<file path="config.mk">
export PLATFORM = ihp-sg13g2
export DESIGN_NAME = vmmul_result_writer_flat
export DESIGN_NICKNAME = d
export VERILOG_FILES = /design/src/rtl/vmmul_result_writer_if.sv /design/src/rtl/vmmul_result_writer.sv /design/src/flat_wrapper.sv
export SDC_FILE = /design/constraint.sdc
export NUM_CORES = 1
export LEC_CHECK = 0
export BUFFER_PORTS_ARGS = -buffer_cell sg13g2_buf_4
export CORE_MARGIN = 20
export CORE_UTILIZATION = 55
export DETAILED_ROUTE_END_ITERATION = 8
export PLACE_DENSITY = 0.82
export RECOVER_POWER = 25
export SLEW_MARGIN = 0
export SYNTH_ARGS = -nofsm -noshare
export SYNTH_HDL_FRONTEND = slang
export SYNTH_SLANG_ARGS = --single-unit
</file>
<file path="constraint.sdc">
create_clock -name clk -period 4.1 [get_ports clk]
set_input_delay 0.41 -clock clk [delete_from_list [all_inputs] [get_ports clk]]
set_output_delay 0.41 -clock clk [all_outputs]
set_load 0.1 [all_outputs]
</file>
<file path="src/rtl/vmmul_result_writer_if.sv">
// Addressed word stream with a valid/ready handshake.
// Carries both the core result stream and the memory write bus.
interface vmmul_result_writer_if #(
  parameter int DATA_W = 32,
  parameter int ADDR_W = 32
);

  logic              valid;
  logic              ready;
  logic [DATA_W-1:0] data;
  logic [ADDR_W-1:0] addr;

  modport master (
    output valid,
    output data,
    output addr,
    input  ready
  );

  modport slave (
    input  valid,
    input  data,
    input  addr,
    output ready
  );

endinterface

</file>
<file path="src/rtl/vmmul_result_writer.sv">
// VMMUL result writeback: buffers result words and writes one tile
// to data memory, checking every address against the armed window.
module vmmul_result_writer #(
  parameter int DATA_W     = 32,
  parameter int ADDR_W     = 32,
  parameter int FIFO_DEPTH = 4,
  parameter int TILE_WORDS = 16
) (
  input  logic                  clk,
  input  logic                  rst,
  input  logic                  i_start,
  input  logic [ADDR_W-1:0]     i_base_addr,
  vmmul_result_writer_if.slave  i_res,
  vmmul_result_writer_if.master o_mem,
  output logic                  o_busy,
  output logic                  o_done,
  output logic                  o_err,
  output logic [4:0]            o_words_written
);

  localparam int PTR_W = $clog2(FIFO_DEPTH);
  localparam int LVL_W = PTR_W + 1;

  localparam logic [4:0] TILE_N =
    5'(TILE_WORDS);
  localparam logic [LVL_W-1:0] FULL_N =
    LVL_W'(FIFO_DEPTH);
  localparam logic [ADDR_W:0] SPAN =
    (ADDR_W+1)'(4 * (TILE_WORDS - 1));

  typedef enum logic [1:0] {
    S_IDLE,
    S_COLLECT,
    S_DRAIN,
    S_DONE
  } state_t;

  state_t            r_state;
  logic [ADDR_W-1:0] r_base;
  logic [4:0]        r_acc;
  logic [4:0]        r_wr;
  logic              r_err;
  logic              r_done;
  logic              r_busy;

  logic [LVL_W-1:0]  r_level;
  logic [PTR_W-1:0]  r_wptr;
  logic [PTR_W-1:0]  r_rptr;
  logic [DATA_W-1:0] r_fifo_d [FIFO_DEPTH];
  logic [ADDR_W-1:0] r_fifo_a [FIFO_DEPTH];

  logic              r_req;
  logic [ADDR_W-1:0] r_addr;
  logic [DATA_W-1:0] r_wdata;

  logic [ADDR_W:0]   w_hi_ext;
  logic [ADDR_W-1:0] w_hi;
  logic              w_wrap;
  logic              w_legal;
  logic              w_ready;
  logic              w_hs;
  logic              w_push;
  logic              w_bad;
  logic              w_pop;
  logic [PTR_W-1:0]  w_rptr_n;
  logic [LVL_W-1:0]  w_level_n;
  logic [4:0]        w_acc_n;
  logic [4:0]        w_wr_n;
  logic              w_bypass;
  logic [ADDR_W-1:0] w_head_a;
  logic [DATA_W-1:0] w_head_d;

  // A window whose top wraps past 2^ADDR_W rejects every word.
  assign w_hi_ext = {1'b0, r_base} + SPAN;
  assign w_wrap   = w_hi_ext[ADDR_W];
  assign w_hi     = w_hi_ext[ADDR_W-1:0];

  assign w_legal = (i_res.addr[1:0] == 2'b00)
                && !w_wrap
                && (i_res.addr >= r_base)
                && (i_res.addr <= w_hi);

  assign w_ready = (r_state == S_COLLECT)
                && (r_level != FULL_N)
                && (r_acc < TILE_N);

  assign i_res.ready = w_ready;

  assign w_hs   = i_res.valid && w_ready;
  assign w_push = w_hs && w_legal;
  assign w_bad  = w_hs && !w_legal;
  assign w_pop  = r_req && o_mem.ready;

  assign w_rptr_n = w_pop ? r_rptr + PTR_W'(1)
                          : r_rptr;

  assign w_level_n = r_level
                   + LVL_W'(w_push)
                   - LVL_W'(w_pop);

  assign w_acc_n = r_acc + 5'(w_push);
  assign w_wr_n  = r_wr + 5'(w_pop);

  // A word pushed into an empty (or emptying) FIFO becomes the head.
  assign w_bypass = w_push && (r_wptr == w_rptr_n);

  assign w_head_a = w_bypass ? i_res.addr
                             : r_fifo_a[w_rptr_n];
  assign w_head_d = w_bypass ? i_res.data
                             : r_fifo_d[w_rptr_n];

  assign o_mem.valid     = r_req;
  assign o_mem.addr      = r_addr;
  assign o_mem.data      = r_wdata;
  assign o_busy          = r_busy;
  assign o_done          = r_done;
  assign o_err           = r_err;
  assign o_words_written = r_wr;

  always_ff @(posedge clk) begin
    if (w_push) begin
      r_fifo_d[r_wptr] <= i_res.data;
      r_fifo_a[r_wptr] <= i_res.addr;
    end
  end

  always_ff @(posedge clk) begin
    if (rst) begin
      r_level <= '0;
      r_wptr  <= '0;
      r_rptr  <= '0;
      r_req   <= 1'b0;
      r_addr  <= '0;
      r_wdata <= '0;
    end else begin
      r_level <= w_level_n;
      r_rptr  <= w_rptr_n;
      if (w_push) begin
        r_wptr <= r_wptr + PTR_W'(1);
      end
      r_req <= (w_level_n != '0);
      if (w_level_n != '0) begin
        r_addr  <= w_head_a;
        r_wdata <= w_head_d;
      end
    end
  end

  always_ff @(posedge clk) begin
    if (rst) begin
      r_state <= S_IDLE;
      r_base  <= '0;
      r_acc   <= '0;
      r_wr    <= '0;
      r_err   <= 1'b0;
      r_done  <= 1'b0;
      r_busy  <= 1'b0;
    end else begin
      unique case (r_state)
        S_IDLE, S_DONE: begin
          if (i_start) begin
            r_state <= S_COLLECT;
            r_base  <= i_base_addr;
            r_acc   <= '0;
            r_wr    <= '0;
            r_err   <= 1'b0;
            r_done  <= 1'b0;
            r_busy  <= 1'b1;
          end
        end
        S_COLLECT: begin
          r_acc <= w_acc_n;
          r_wr  <= w_wr_n;
          if (w_bad) begin
            r_err <= 1'b1;
          end
          if (w_acc_n == TILE_N) begin
            r_state <= S_DRAIN;
          end
        end
        S_DRAIN: begin
          r_wr <= w_wr_n;
          if (w_wr_n == TILE_N) begin
            r_state <= S_DONE;
            r_busy  <= 1'b0;
            r_done  <= 1'b1;
          end
        end
        default: begin
          r_state <= S_IDLE;
        end
      endcase
    end
  end

endmodule

</file>
<file path="src/flat_wrapper.sv">
// flat-port wrapper written by rule: the top's interface ports become plain ports
module vmmul_result_writer_flat 
#(
  parameter int DATA_W     = 32,
  parameter int ADDR_W     = 32,
  parameter int FIFO_DEPTH = 4,
  parameter int TILE_WORDS = 16
)
  (clk, rst, i_start, i_base_addr, o_busy, o_done, o_err, o_words_written, i_res_valid, i_res_data, i_res_addr, i_res_ready, o_mem_valid, o_mem_data, o_mem_addr, o_mem_ready);
  vmmul_result_writer_if #(.DATA_W(DATA_W), .ADDR_W(ADDR_W)) i_res_i ();
  vmmul_result_writer_if #(.DATA_W(DATA_W), .ADDR_W(ADDR_W)) o_mem_i ();
  input  logic clk;
  input  logic rst;
  input  logic i_start;
  input  logic [ADDR_W-1:0] i_base_addr;
  output logic o_busy;
  output logic o_done;
  output logic o_err;
  output logic [4:0] o_words_written;
  input wire logic [$bits(i_res_i.valid)-1:0] i_res_valid;
  input wire logic [$bits(i_res_i.data)-1:0] i_res_data;
  input wire logic [$bits(i_res_i.addr)-1:0] i_res_addr;
  output wire logic [$bits(i_res_i.ready)-1:0] i_res_ready;
  output wire logic [$bits(o_mem_i.valid)-1:0] o_mem_valid;
  output wire logic [$bits(o_mem_i.data)-1:0] o_mem_data;
  output wire logic [$bits(o_mem_i.addr)-1:0] o_mem_addr;
  input wire logic [$bits(o_mem_i.ready)-1:0] o_mem_ready;
  assign i_res_i.valid = i_res_valid;
  assign i_res_i.data = i_res_data;
  assign i_res_i.addr = i_res_addr;
  assign i_res_ready = i_res_i.ready;
  assign o_mem_valid = o_mem_i.valid;
  assign o_mem_data = o_mem_i.data;
  assign o_mem_addr = o_mem_i.addr;
  assign o_mem_i.ready = o_mem_ready;
  vmmul_result_writer #(.DATA_W(DATA_W), .ADDR_W(ADDR_W), .FIFO_DEPTH(FIFO_DEPTH), .TILE_WORDS(TILE_WORDS)) u_core (.clk(clk), .rst(rst), .i_start(i_start), .i_base_addr(i_base_addr), .i_res(i_res_i), .o_mem(o_mem_i), .o_busy(o_busy), .o_done(o_done), .o_err(o_err), .o_words_written(o_words_written));
endmodule
</file>
==> impl_metrics.env, run 1 <==
export IMPL_yosysWarnings=1
export IMPL_hpwl_um=57400
export IMPL_die_area_um2=92200
export IMPL_crit_path_end_kind="flip-flop"
export IMPL_synth_seq_cells=375
export IMPL_nFillCells=3248
export IMPL_portBuffers=174
export IMPL_ios=175
export IMPL_cts_resized_gates=0
export IMPL_final_cells=2510
export IMPL_place_ws_ns=0.243
export IMPL_finalSetupViolations=0
export IMPL_drc=0
export IMPL_leakage_nw=1810
export IMPL_cp_slowest_cell="nor3_1"
export IMPL_crit_type="reg2reg"
export IMPL_status="completed"
export IMPL_cp_max_fo=8
export IMPL_drv_fanout=0
export IMPL_core_um2=68600
export IMPL_die_x_um=304
export IMPL_dpl_cell_count=2451
export IMPL_p_total_mw=9.21
export IMPL_clk_latency_ns=0.34
export IMPL_syn_area_um2=38200
export IMPL_num_rows=69
export IMPL_synthCells=1950
export IMPL_period_share=0.923
export IMPL_ant_nets=0
export IMPL_critPathMaxStageDelay_ns=0.46
export IMPL_routed_via_count=15600
export IMPL_hold_class="in2reg"
export IMPL_pwr_share_seq=0.565
export IMPL_cts_buffer_depth=3
export IMPL_gr_total_overflow=0
export IMPL_critPathArrivalTime_ns=4.00
export IMPL_diodes=0
export IMPL_clkPwrFrac=0.315
export IMPL_drv_slew=0
export IMPL_numCtsBuffers=56
export IMPL_wirelength_um=73600
export IMPL_critical_path_required_ns=4.31
export IMPL_first_pass_iters=5
export IMPL_grt_max_degree=9
export IMPL_period_needed_ns=3.78
export IMPL_cts_tree="done"
export IMPL_rsz0062_at_grt="false"
export IMPL_syn_to_final_growth_pct=15.2
export IMPL_grt_pass1_vias=16100
export IMPL_path_cells="nand4_1, nor3_1, nand4_1, mux2_1, o21ai_1, nor4_1, and2_1, a221oi_1, a21oi_1, buf_1, buf_1, buf_1, buf_1, o21ai_1, a21oi_1, mux2_1"
export IMPL_antenna_found_initial=0
export IMPL_crit_path_frequent_cell="buf_1"
export IMPL_max_freq_mhz=264
export IMPL_tightest_slew_ns=0.698
export IMPL_layout_setup_ws_ns=0.315
export IMPL_root_buffer="buf_8"
export IMPL_synth_seq_area_share=0.481
export IMPL_viasPerCell=6.23
export IMPL_fp_dieH_um=304
export IMPL_ir_drop_v=0.0149
export IMPL_hold_viol=0
export IMPL_layout_common_cells="dfrbpq_1 (375), tiehi (375), mux2_1 (321)"
export IMPL_cts_clk_slew_worst_paths_ns=0.03
export IMPL_p_int_mw=7.54
export IMPL_cellPowerDensity_nw_per_um2=209
export IMPL_cts_htree_levels=3
export IMPL_combinationalPowerShare=0.120
export IMPL_grt_total_usage=0.102
export IMPL_cts_sinks=375
export IMPL_switching_share=0.182
export IMPL_avgSynthCellArea_um2=19.6
export IMPL_drive_above_1_share=0.0765
export IMPL_netlist_cell_type_count=36
export IMPL_nWellTaps=0
export IMPL_grt_pass1_wl_um=114000
export IMPL_max_slew_margin_rel=0.722
export IMPL_finalClockSkew_ns=0.0130
export IMPL_drv_cap=0
export IMPL_routabilityCongestion=0.549
export IMPL_drt_iter0_drc=915
export IMPL_final_nets=2611
export IMPL_p_switching_mw=1.67
export IMPL_start_util=0.557
export IMPL_setup_tns_final_ns=0
export IMPL_post_drt_wl_per_cell_um=29.3
export IMPL_cp_start_kind="flip-flop"
[through the flow]
stage                      util  hold slack (ns)  instance area, µm²
after detailed placement  0.614            0.266               42100
final                     0.642            0.242               44000
after global routing      0.642            0.199               44000
after floorplan               -            0.254               40900
after CTS                 0.649            0.208               44500
after global placement    0.614            0.264               42100
[final timing paths]
kind	cells after the start	slack (ns)	end	startpoint
min	3	0.24	u_core.r_base[12]$_SDFFE_PP0P_	i_base_addr[12]
max reg2reg	16	0.32	u_core.o_mem.addr[20]$_SDFFE_PP0P_	u_core.r_base[18]$_SDFFE_PP0P_
min reg2reg	1	0.27	u_core.r_fifo_a[3][0]$_DFFE_PP_	u_core.r_fifo_a[3][0]$_DFFE_PP_
max	16	0.32	u_core.o_mem.addr[20]$_SDFFE_PP0P_	u_core.r_base[18]$_SDFFE_PP0P_
[logic make-up after synthesis]
logic type | after synthesis | share of synthesized area
flip-flops | 375 | 0.481
AND/OR/NAND/NOR | 557 | 0.134
multiplexers | 385 | 0.216
buffers and inverters | 290 | 0.0794
XOR/XNOR | 25 | 0.00949
AO/OA/AOI/OAI | 317 | 0.0801
other | 1 | 0.000190
[per-layer routing]
layer,vias to the layer above,wire [µm],GRT usage
Metal1,7990,-,-
Metal4,4,2590,0.00300
Metal5,-,30,0
Metal2,7199,39900,0.260
Metal3,453,31000,0.157
[registers in the layout (all words and copies together) (netlist names)]
| register | count |
|---|---|
| u_core.o_words_written | 5 |
| u_core.o_mem.data | 32 |
| u_core.o_busy | 1 |
| u_core.o_err | 1 |
| u_core.r_state | 2 |
| u_core.r_base | 32 |
| u_core.r_wptr | 2 |
| u_core.r_fifo_d | 128 |
| u_core.r_acc | 5 |
| u_core.r_fifo_a | 128 |
| u_core.o_mem.addr | 32 |
| u_core.o_mem.valid | 1 |
| u_core.o_done | 1 |
| u_core.r_rptr | 2 |
| u_core.r_level | 3 |
[area by class of cell]
cell class,count,area (µm²),share of cell area
Clock buffer,57,2390,0.0543
Clock inverter,1,5.44,0.000124
Inverter,40,218,0.00495
Multi-Input combinational cell,1284,16800,0.382
Sequential cell,375,18400,0.417
Tie cell,375,2720,0.0618
Timing Repair Buffer,378,3500,0.0795
[cells in the mapped netlist]
library cell  count  area, µm²
a21o_1           18        229
nand3b_1          3       38.1
nand3_1          88        798
nor2_1           52        377
a21oi_1         136       1230
dfrbpq_1        375      18400
a221oi_1         17        247
nand2_2           5       54.4
o21ai_1         131       1190
nor4_2            9        196
and3_2            1       12.7
buf_1           167       1210
and4_1            7        102
xnor2_1          18        261
buf_8            35        826
nand2b_1         38        345
or4_1             8        116
nor2b_1         112       1020
nand2_1         116        842
nor3_2            4       65.3
xor2_1            7        102
inv_1            40        218
tiehi             1       7.26
and3_1            8        102
or2_1            10       90.7
buf_16            6        272
a22oi_1          15        163
mux2_1          321       5820
or3_1             2       25.4
and2_1           21        191
buf_4            23        334
mux4_1           64       2440
buf_2            19        172
nor3_1           23        209
nor4_1           18        196
nand4_1          32        348
[power groups by stage]
stage               Combinational (mW)  Sequential, mW  Clock [mW]
floorplan                        0.824            5.32           0
global placement                  1.08            5.25           0
detailed placement                1.10            5.25           0
CTS                               1.11            5.21        2.91
global route                      1.17            5.22        3.04
finish                            1.10            5.21        2.90
[worst max-delay path, delay by kind of cell (launching register included)]
family          cells  cell delay [ns]
buf+inv             4             0.95
simple gates        5             1.45
flops               1             0.26
mux                 2             0.32
compound gates      5             0.68
[repair_timing]
action / 4_1_cts / 5_1_grt
setup endpoints to repair: 0 / 12
setup buffers: 0 / 1
hold buffers: 0 / 0
Note: power is estimated with default switching activity, not from simulation.
==> run 2: changes to the inputs <==
--- a/config.mk
+++ b/config.mk
@@ -8,6 +8,7 @@
 export BUFFER_PORTS_ARGS = -buffer_cell sg13g2_buf_4
 export CORE_MARGIN = 20
 export CORE_UTILIZATION = 55
+export CTS_BUF_LIST = sg13g2_buf_4
 export DETAILED_ROUTE_END_ITERATION = 8
 export PLACE_DENSITY = 0.82
 export RECOVER_POWER = 25
==> impl_metrics.env, run 2 (same netlist as run 1, synthesis figures left out) <==
export IMPL_hold_class="in2reg"
export IMPL_wirelength_um=73100
export IMPL_die_x_um=304
export IMPL_antenna_found_initial=0
export IMPL_cp_start_kind="flip-flop"
export IMPL_grt_max_degree=17
export IMPL_final_nets=2638
export IMPL_rsz0062_at_grt="false"
export IMPL_nWellTaps=0
export IMPL_p_int_mw=6.55
export IMPL_ctsHoldBuffers=0
export IMPL_cellPowerDensity_nw_per_um2=187
export IMPL_nFillCells=3361
export IMPL_violations="fanout limit"
export IMPL_cp_max_fo=8
export IMPL_cts_tree="done"
export IMPL_hpwl_um=57400
export IMPL_setup_tns_final_ns=0
export IMPL_cts_resized_gates=0
export IMPL_combinationalPowerShare=0.136
export IMPL_fp_dieH_um=304
export IMPL_drv_fanout=1
export IMPL_pwr_share_seq=0.641
export IMPL_start_util=0.557
export IMPL_rrSetupSlack_ns=0.34
export IMPL_cts_buffer_depth=3
export IMPL_clkPwrFrac=0.223
export IMPL_cts_htree_levels=4
export IMPL_clk_latency_ns=0.47
export IMPL_first_pass_iters=5
export IMPL_drive_above_1_share=0.0935
export IMPL_drt_iter0_drc=854
export IMPL_gr_total_overflow=0
export IMPL_routed_via_count=15800
export IMPL_diodes=0
export IMPL_grt_pass1_wl_um=114000
export IMPL_drv_cap=0
export IMPL_max_freq_mhz=266
export IMPL_hold_ws_ns=0.114
export IMPL_finalSetupViolations=0
export IMPL_critPathArrivalTime_ns=4.11
export IMPL_critical_path_required_ns=4.45
export IMPL_hold_viol=0
export IMPL_ir_drop_v=0.00232
export IMPL_grt_total_usage=0.102
export IMPL_root_buffer="buf_4"
export IMPL_syn_to_final_growth_pct=13.0
export IMPL_cts_clk_slew_worst_paths_ns=0.05
export IMPL_period_share=0.917
export IMPL_crit_type="reg2reg"
export IMPL_postCtsSetupBuffers=0
export IMPL_p_switching_mw=1.54
export IMPL_status="complete, but fails checks"
export IMPL_leakage_nw=1820
export IMPL_die_area_um2=92200
export IMPL_routabilityCongestion=0.549
export IMPL_finalClockSkew_ns=0.0257
export IMPL_layout_common_cells="dfrbpq_1 (375), tiehi (375), mux2_1 (321)"
export IMPL_numCtsBuffers=83
export IMPL_post_drt_wl_per_cell_um=28.4
export IMPL_crit_path_end_kind="flip-flop"
export IMPL_drv_slew=0
export IMPL_grt_pass1_vias=16300
export IMPL_viasPerCell=6.12
export IMPL_reg_largest_list="u_core.r_fifo_a x128, u_core.r_fifo_d x128"
export IMPL_tightest_slew_ns=0.701
export IMPL_core_um2=68600
export IMPL_drc=0
export IMPL_max_slew_margin_rel=0.721
export IMPL_num_rows=69
export IMPL_switching_share=0.190
export IMPL_ant_nets=0
export IMPL_portBuffers=174
export IMPL_period_needed_ns=3.76
export IMPL_ios=175
export IMPL_cts_sinks=375
-- run 2: final timing paths --
kind	endpoint	from	cells after the start
max reg2reg	u_core.o_mem.addr[20]$_SDFFE_PP0P_	u_core.r_base[18]$_SDFFE_PP0P_	16
min reg2reg	u_core.r_fifo_a[3][0]$_DFFE_PP_	u_core.r_fifo_a[3][0]$_DFFE_PP_	1
max	u_core.o_mem.addr[20]$_SDFFE_PP0P_	u_core.r_base[18]$_SDFFE_PP0P_	16
min	u_core.r_base[12]$_SDFFE_PP0P_	i_base_addr[12]	3
-- run 2: worst max-delay path: stages, from the launching register on --
cell and delay, ns:
dfrbpq_1 0.27, nand4_1 0.31, nor3_1 0.46, nand4_1 0.29, mux2_1 0.20, o21ai_1 0.08
nor4_1 0.25, and2_1 0.14, a221oi_1 0.08, a21oi_1 0.31, buf_1 0.30, buf_1 0.21
buf_1 0.21, buf_1 0.21, o21ai_1 0.11, a21oi_1 0.09, mux2_1 0.12
-- run 2: stage by stage --
step | instance area, µm² | std cells | power (mW) | worst slack (ns) | util
6_report | 43200 | 2577 | 8.09 | 0.342 | 0.630
3_3_place_gp | 42100 | 2451 | 6.33 | 0.425 | 0.614
5_1_grt | 43200 | 2577 | 8.33 | 0.0251 | 0.630
2_1_floorplan | 40900 | 2324 | 6.15 | 1.47 | -
4_1_cts | 43700 | 2576 | 8.11 | 0.200 | 0.637
3_5_place_dp | 42100 | 2451 | 6.36 | 0.243 | 0.614
-- run 2: layer usage --
| metal | up-vias | wire length, µm | share of wire | track usage |
|---|---|---|---|---|
| Metal5 | - | 15 | 0.00021 | 0 |
| Metal3 | 471 | 30800 | 0.42 | 0.156 |
| Metal1 | 8078 | - | - | - |
| Metal2 | 7209 | 39400 | 0.54 | 0.259 |
| Metal4 | 2 | 2960 | 0.040 | 0.00425 |
-- run 2: power groups by stage --
| stage | Clock [mW] | Combinational (mW) | Sequential (mW) |
|---|---|---|---|
| 3_3_place_gp | 0 | 1.08 | 5.25 |
| 6_report | 1.81 | 1.10 | 5.18 |
| 3_5_place_dp | 0 | 1.10 | 5.25 |
| 2_1_floorplan | 0 | 0.824 | 5.32 |
| 5_1_grt | 1.97 | 1.17 | 5.19 |
| 4_1_cts | 1.82 | 1.11 | 5.19 |
-- run 2: area by class of cell --
cell class              instances  area [µm²]  share of cell area
flip-flops and latches        375       18400               0.425
multi-input cells            1284       16800               0.389
repair buffers                378        3510              0.0811
tie cells                     375        2720              0.0630
clock buffers                  97        1410              0.0326
inverters                      40         218             0.00504
clock inverters                28         171             0.00395
==> run 3: changes to the inputs <==
--- a/config.mk
+++ b/config.mk
@@ -6,7 +6,7 @@
 export NUM_CORES = 1
 export LEC_CHECK = 0
 export BUFFER_PORTS_ARGS = -buffer_cell sg13g2_buf_4
-export CORE_MARGIN = 20
+export CORE_MARGIN = 25
 export CORE_UTILIZATION = 55
 export CTS_BUF_LIST = sg13g2_buf_4
 export DETAILED_ROUTE_END_ITERATION = 8
==> impl_metrics.env, run 3 (same netlist as run 1, synthesis figures left out) <==
export IMPL_clk_latency_ns=0.47
export IMPL_ant_nets=0
export IMPL_r2r_start="u_core.r_base[11]$_SDFFE_PP0P_"
export IMPL_tightest_slew_ns=0.974
export IMPL_ir_drop_v=0.00544
export IMPL_critPathMaxStageDelay_ns=0.33
export IMPL_cp_start_kind="flip-flop"
export IMPL_max_slew_margin_rel=0.612
export IMPL_cellPowerDensity_nw_per_um2=188
export IMPL_drv_slew=0
export IMPL_cts_resized_gates=0
export IMPL_violations="fanout limit"
export IMPL_rsz0062_at_grt="false"
export IMPL_p_total_mw=8.14
export IMPL_start_util=0.557
export IMPL_leakage_nw=1820
export IMPL_syn_to_final_growth_pct=13.6
export IMPL_routabilityCongestion=0.533
export IMPL_nFillCells=3305
export IMPL_path_cells="nand4_1, buf_1, or4_1, nor4_2, o21ai_1, a221oi_1, and3_1, nand4_1, o21ai_1, a21o_1, buf_2, nand2_2, nor3_2, buf_4, buf_2, mux2_1"
export IMPL_setup_tns_final_ns=0
export IMPL_crit_path_start="u_core.r_base[11]$_SDFFE_PP0P_"
export IMPL_antenna_found_initial=0
export IMPL_multiInputGateArea_um2=16800
export IMPL_cts_tree="done"
export IMPL_core_um2=68600
export IMPL_drc=0
export IMPL_period_needed_ns=3.69
export IMPL_postCtsSetupBuffers=0
export IMPL_post_drt_wl_per_cell_um=28.5
export IMPL_cts_htree_levels=4
export IMPL_numCtsBuffers=83
export IMPL_cp_slowest_cell="nand4_1"
export IMPL_hold_viol=0
export IMPL_critPathArrivalTime_ns=4.02
export IMPL_max_freq_mhz=271
export IMPL_grt_total_usage=0.0969
export IMPL_grt_max_degree=17
export IMPL_finalSetupViolations=0
export IMPL_drv_cap=0
export IMPL_die_x_um=314
export IMPL_ios=175
export IMPL_drive_above_1_share=0.0989
export IMPL_hpwl_um=57900
export IMPL_cp_top_family="simple AND/OR/NAND/NOR gates"
export IMPL_min_from="i_base_addr[25]"
export IMPL_cts_clk_slew_worst_paths_ns=0.05
export IMPL_fp_dieH_um=314
export IMPL_drt_iter0_drc=1029
export IMPL_wirelength_metal2_um=39300
export IMPL_drv_fanout=1
export IMPL_portBuffers=174
export IMPL_grt_pass1_vias=16200
export IMPL_status="complete, but fails checks"
export IMPL_ctsHoldBuffers=0
export IMPL_crit_path_end_kind="flip-flop"
export IMPL_final_nets=2648
export IMPL_cts_buffer_depth=3
export IMPL_wl_metal4_um=3480
export IMPL_cp_max_fo=8
export IMPL_num_rows=69
export IMPL_routed_via_count=15800
export IMPL_finalClockSkew_ns=0.0363
export IMPL_worst_path_buf_inv=4
export IMPL_cts_sinks=375
export IMPL_nWellTaps=0
export IMPL_critical_path_required_ns=4.43
export IMPL_crit_type="reg2reg"
export IMPL_grt_pass1_wl_um=114000
export IMPL_hold_class="in2reg"
export IMPL_reg_largest_list="u_core.r_fifo_a x128, u_core.r_fifo_d x128"
export IMPL_gr_total_overflow=0
export IMPL_final_seq_area_um2=18400
export IMPL_layout_common_cells="dfrbpq_1 (375), tiehi (375), mux2_1 (321)"
export IMPL_viasPerCell=6.08
export IMPL_first_pass_iters=5
export IMPL_period_share=0.900
export IMPL_wl_metal3_um=31200
export IMPL_die_area_um2=98400
export IMPL_diodes=0
export IMPL_wirelength_um=74000
export IMPL_root_buffer="buf_4"
run 3: changes by cell type in the layout (fill, tap and decap cells not counted), sizes merged:
cell	change
buf	+10
inv	+11
run 3: final timing paths:
kind | endpoint | slack [ns] | cells after the start
min | u_core.r_base[25]$_SDFFE_PP0P_ | 0.10 | 3
max | u_core.r_fifo_d[2][16]$_DFFE_PP_ | 0.41 | 16
max reg2reg | u_core.r_fifo_d[2][16]$_DFFE_PP_ | 0.41 | 16
min reg2reg | u_core.r_fifo_a[3][0]$_DFFE_PP_ | 0.28 | 1
run 3: metal layers:
metal   vias to the layer above  track usage  part of all wire
Metal1                     8086            -                 -
Metal4                       14      0.00433             0.047
Metal2                     7128        0.246              0.53
Metal5                        -            0            0.0011
Metal3                      570        0.148              0.42
run 3: report_power, final:
part	total [mW]	internal [mW]	switching, mW
Sequential	5.19	5.12	0.0616
Clock	1.84	0.904	0.938
Combinational	1.12	0.549	0.568
run 3: cell type report:
class / instances / area share
Timing Repair Buffer: 388 / 0.0837
Clock inverter: 39 / 0.00573
Inverter: 40 / 0.00502
Tie cell: 375 / 0.0627
Multi-Input combinational cell: 1284 / 0.387
Clock buffer: 97 / 0.0324
Sequential cell: 375 / 0.423
run 3: tightest hold or removal path, stage by stage:
cell,delay (ns)
buf_4,0.06
nand2_1,0.03
a21oi_1,0.05
run 3: stage by stage:
step | worst slack [ns] | util | area (µm²) | hold slack (ns) | std cells
final | 0.411 | 0.633 | 43400 | 0.105 | 2598
after global routing | 0.130 | 0.633 | 43400 | 0.0419 | 2598
after CTS | 0.212 | 0.640 | 43900 | 0.0752 | 2595
after detailed placement | 0.236 | 0.616 | 42300 | 0.264 | 2459
after global placement | 0.403 | 0.616 | 42300 | 0.263 | 2459
after floorplan | 1.47 | - | 40900 | 0.254 | 2324
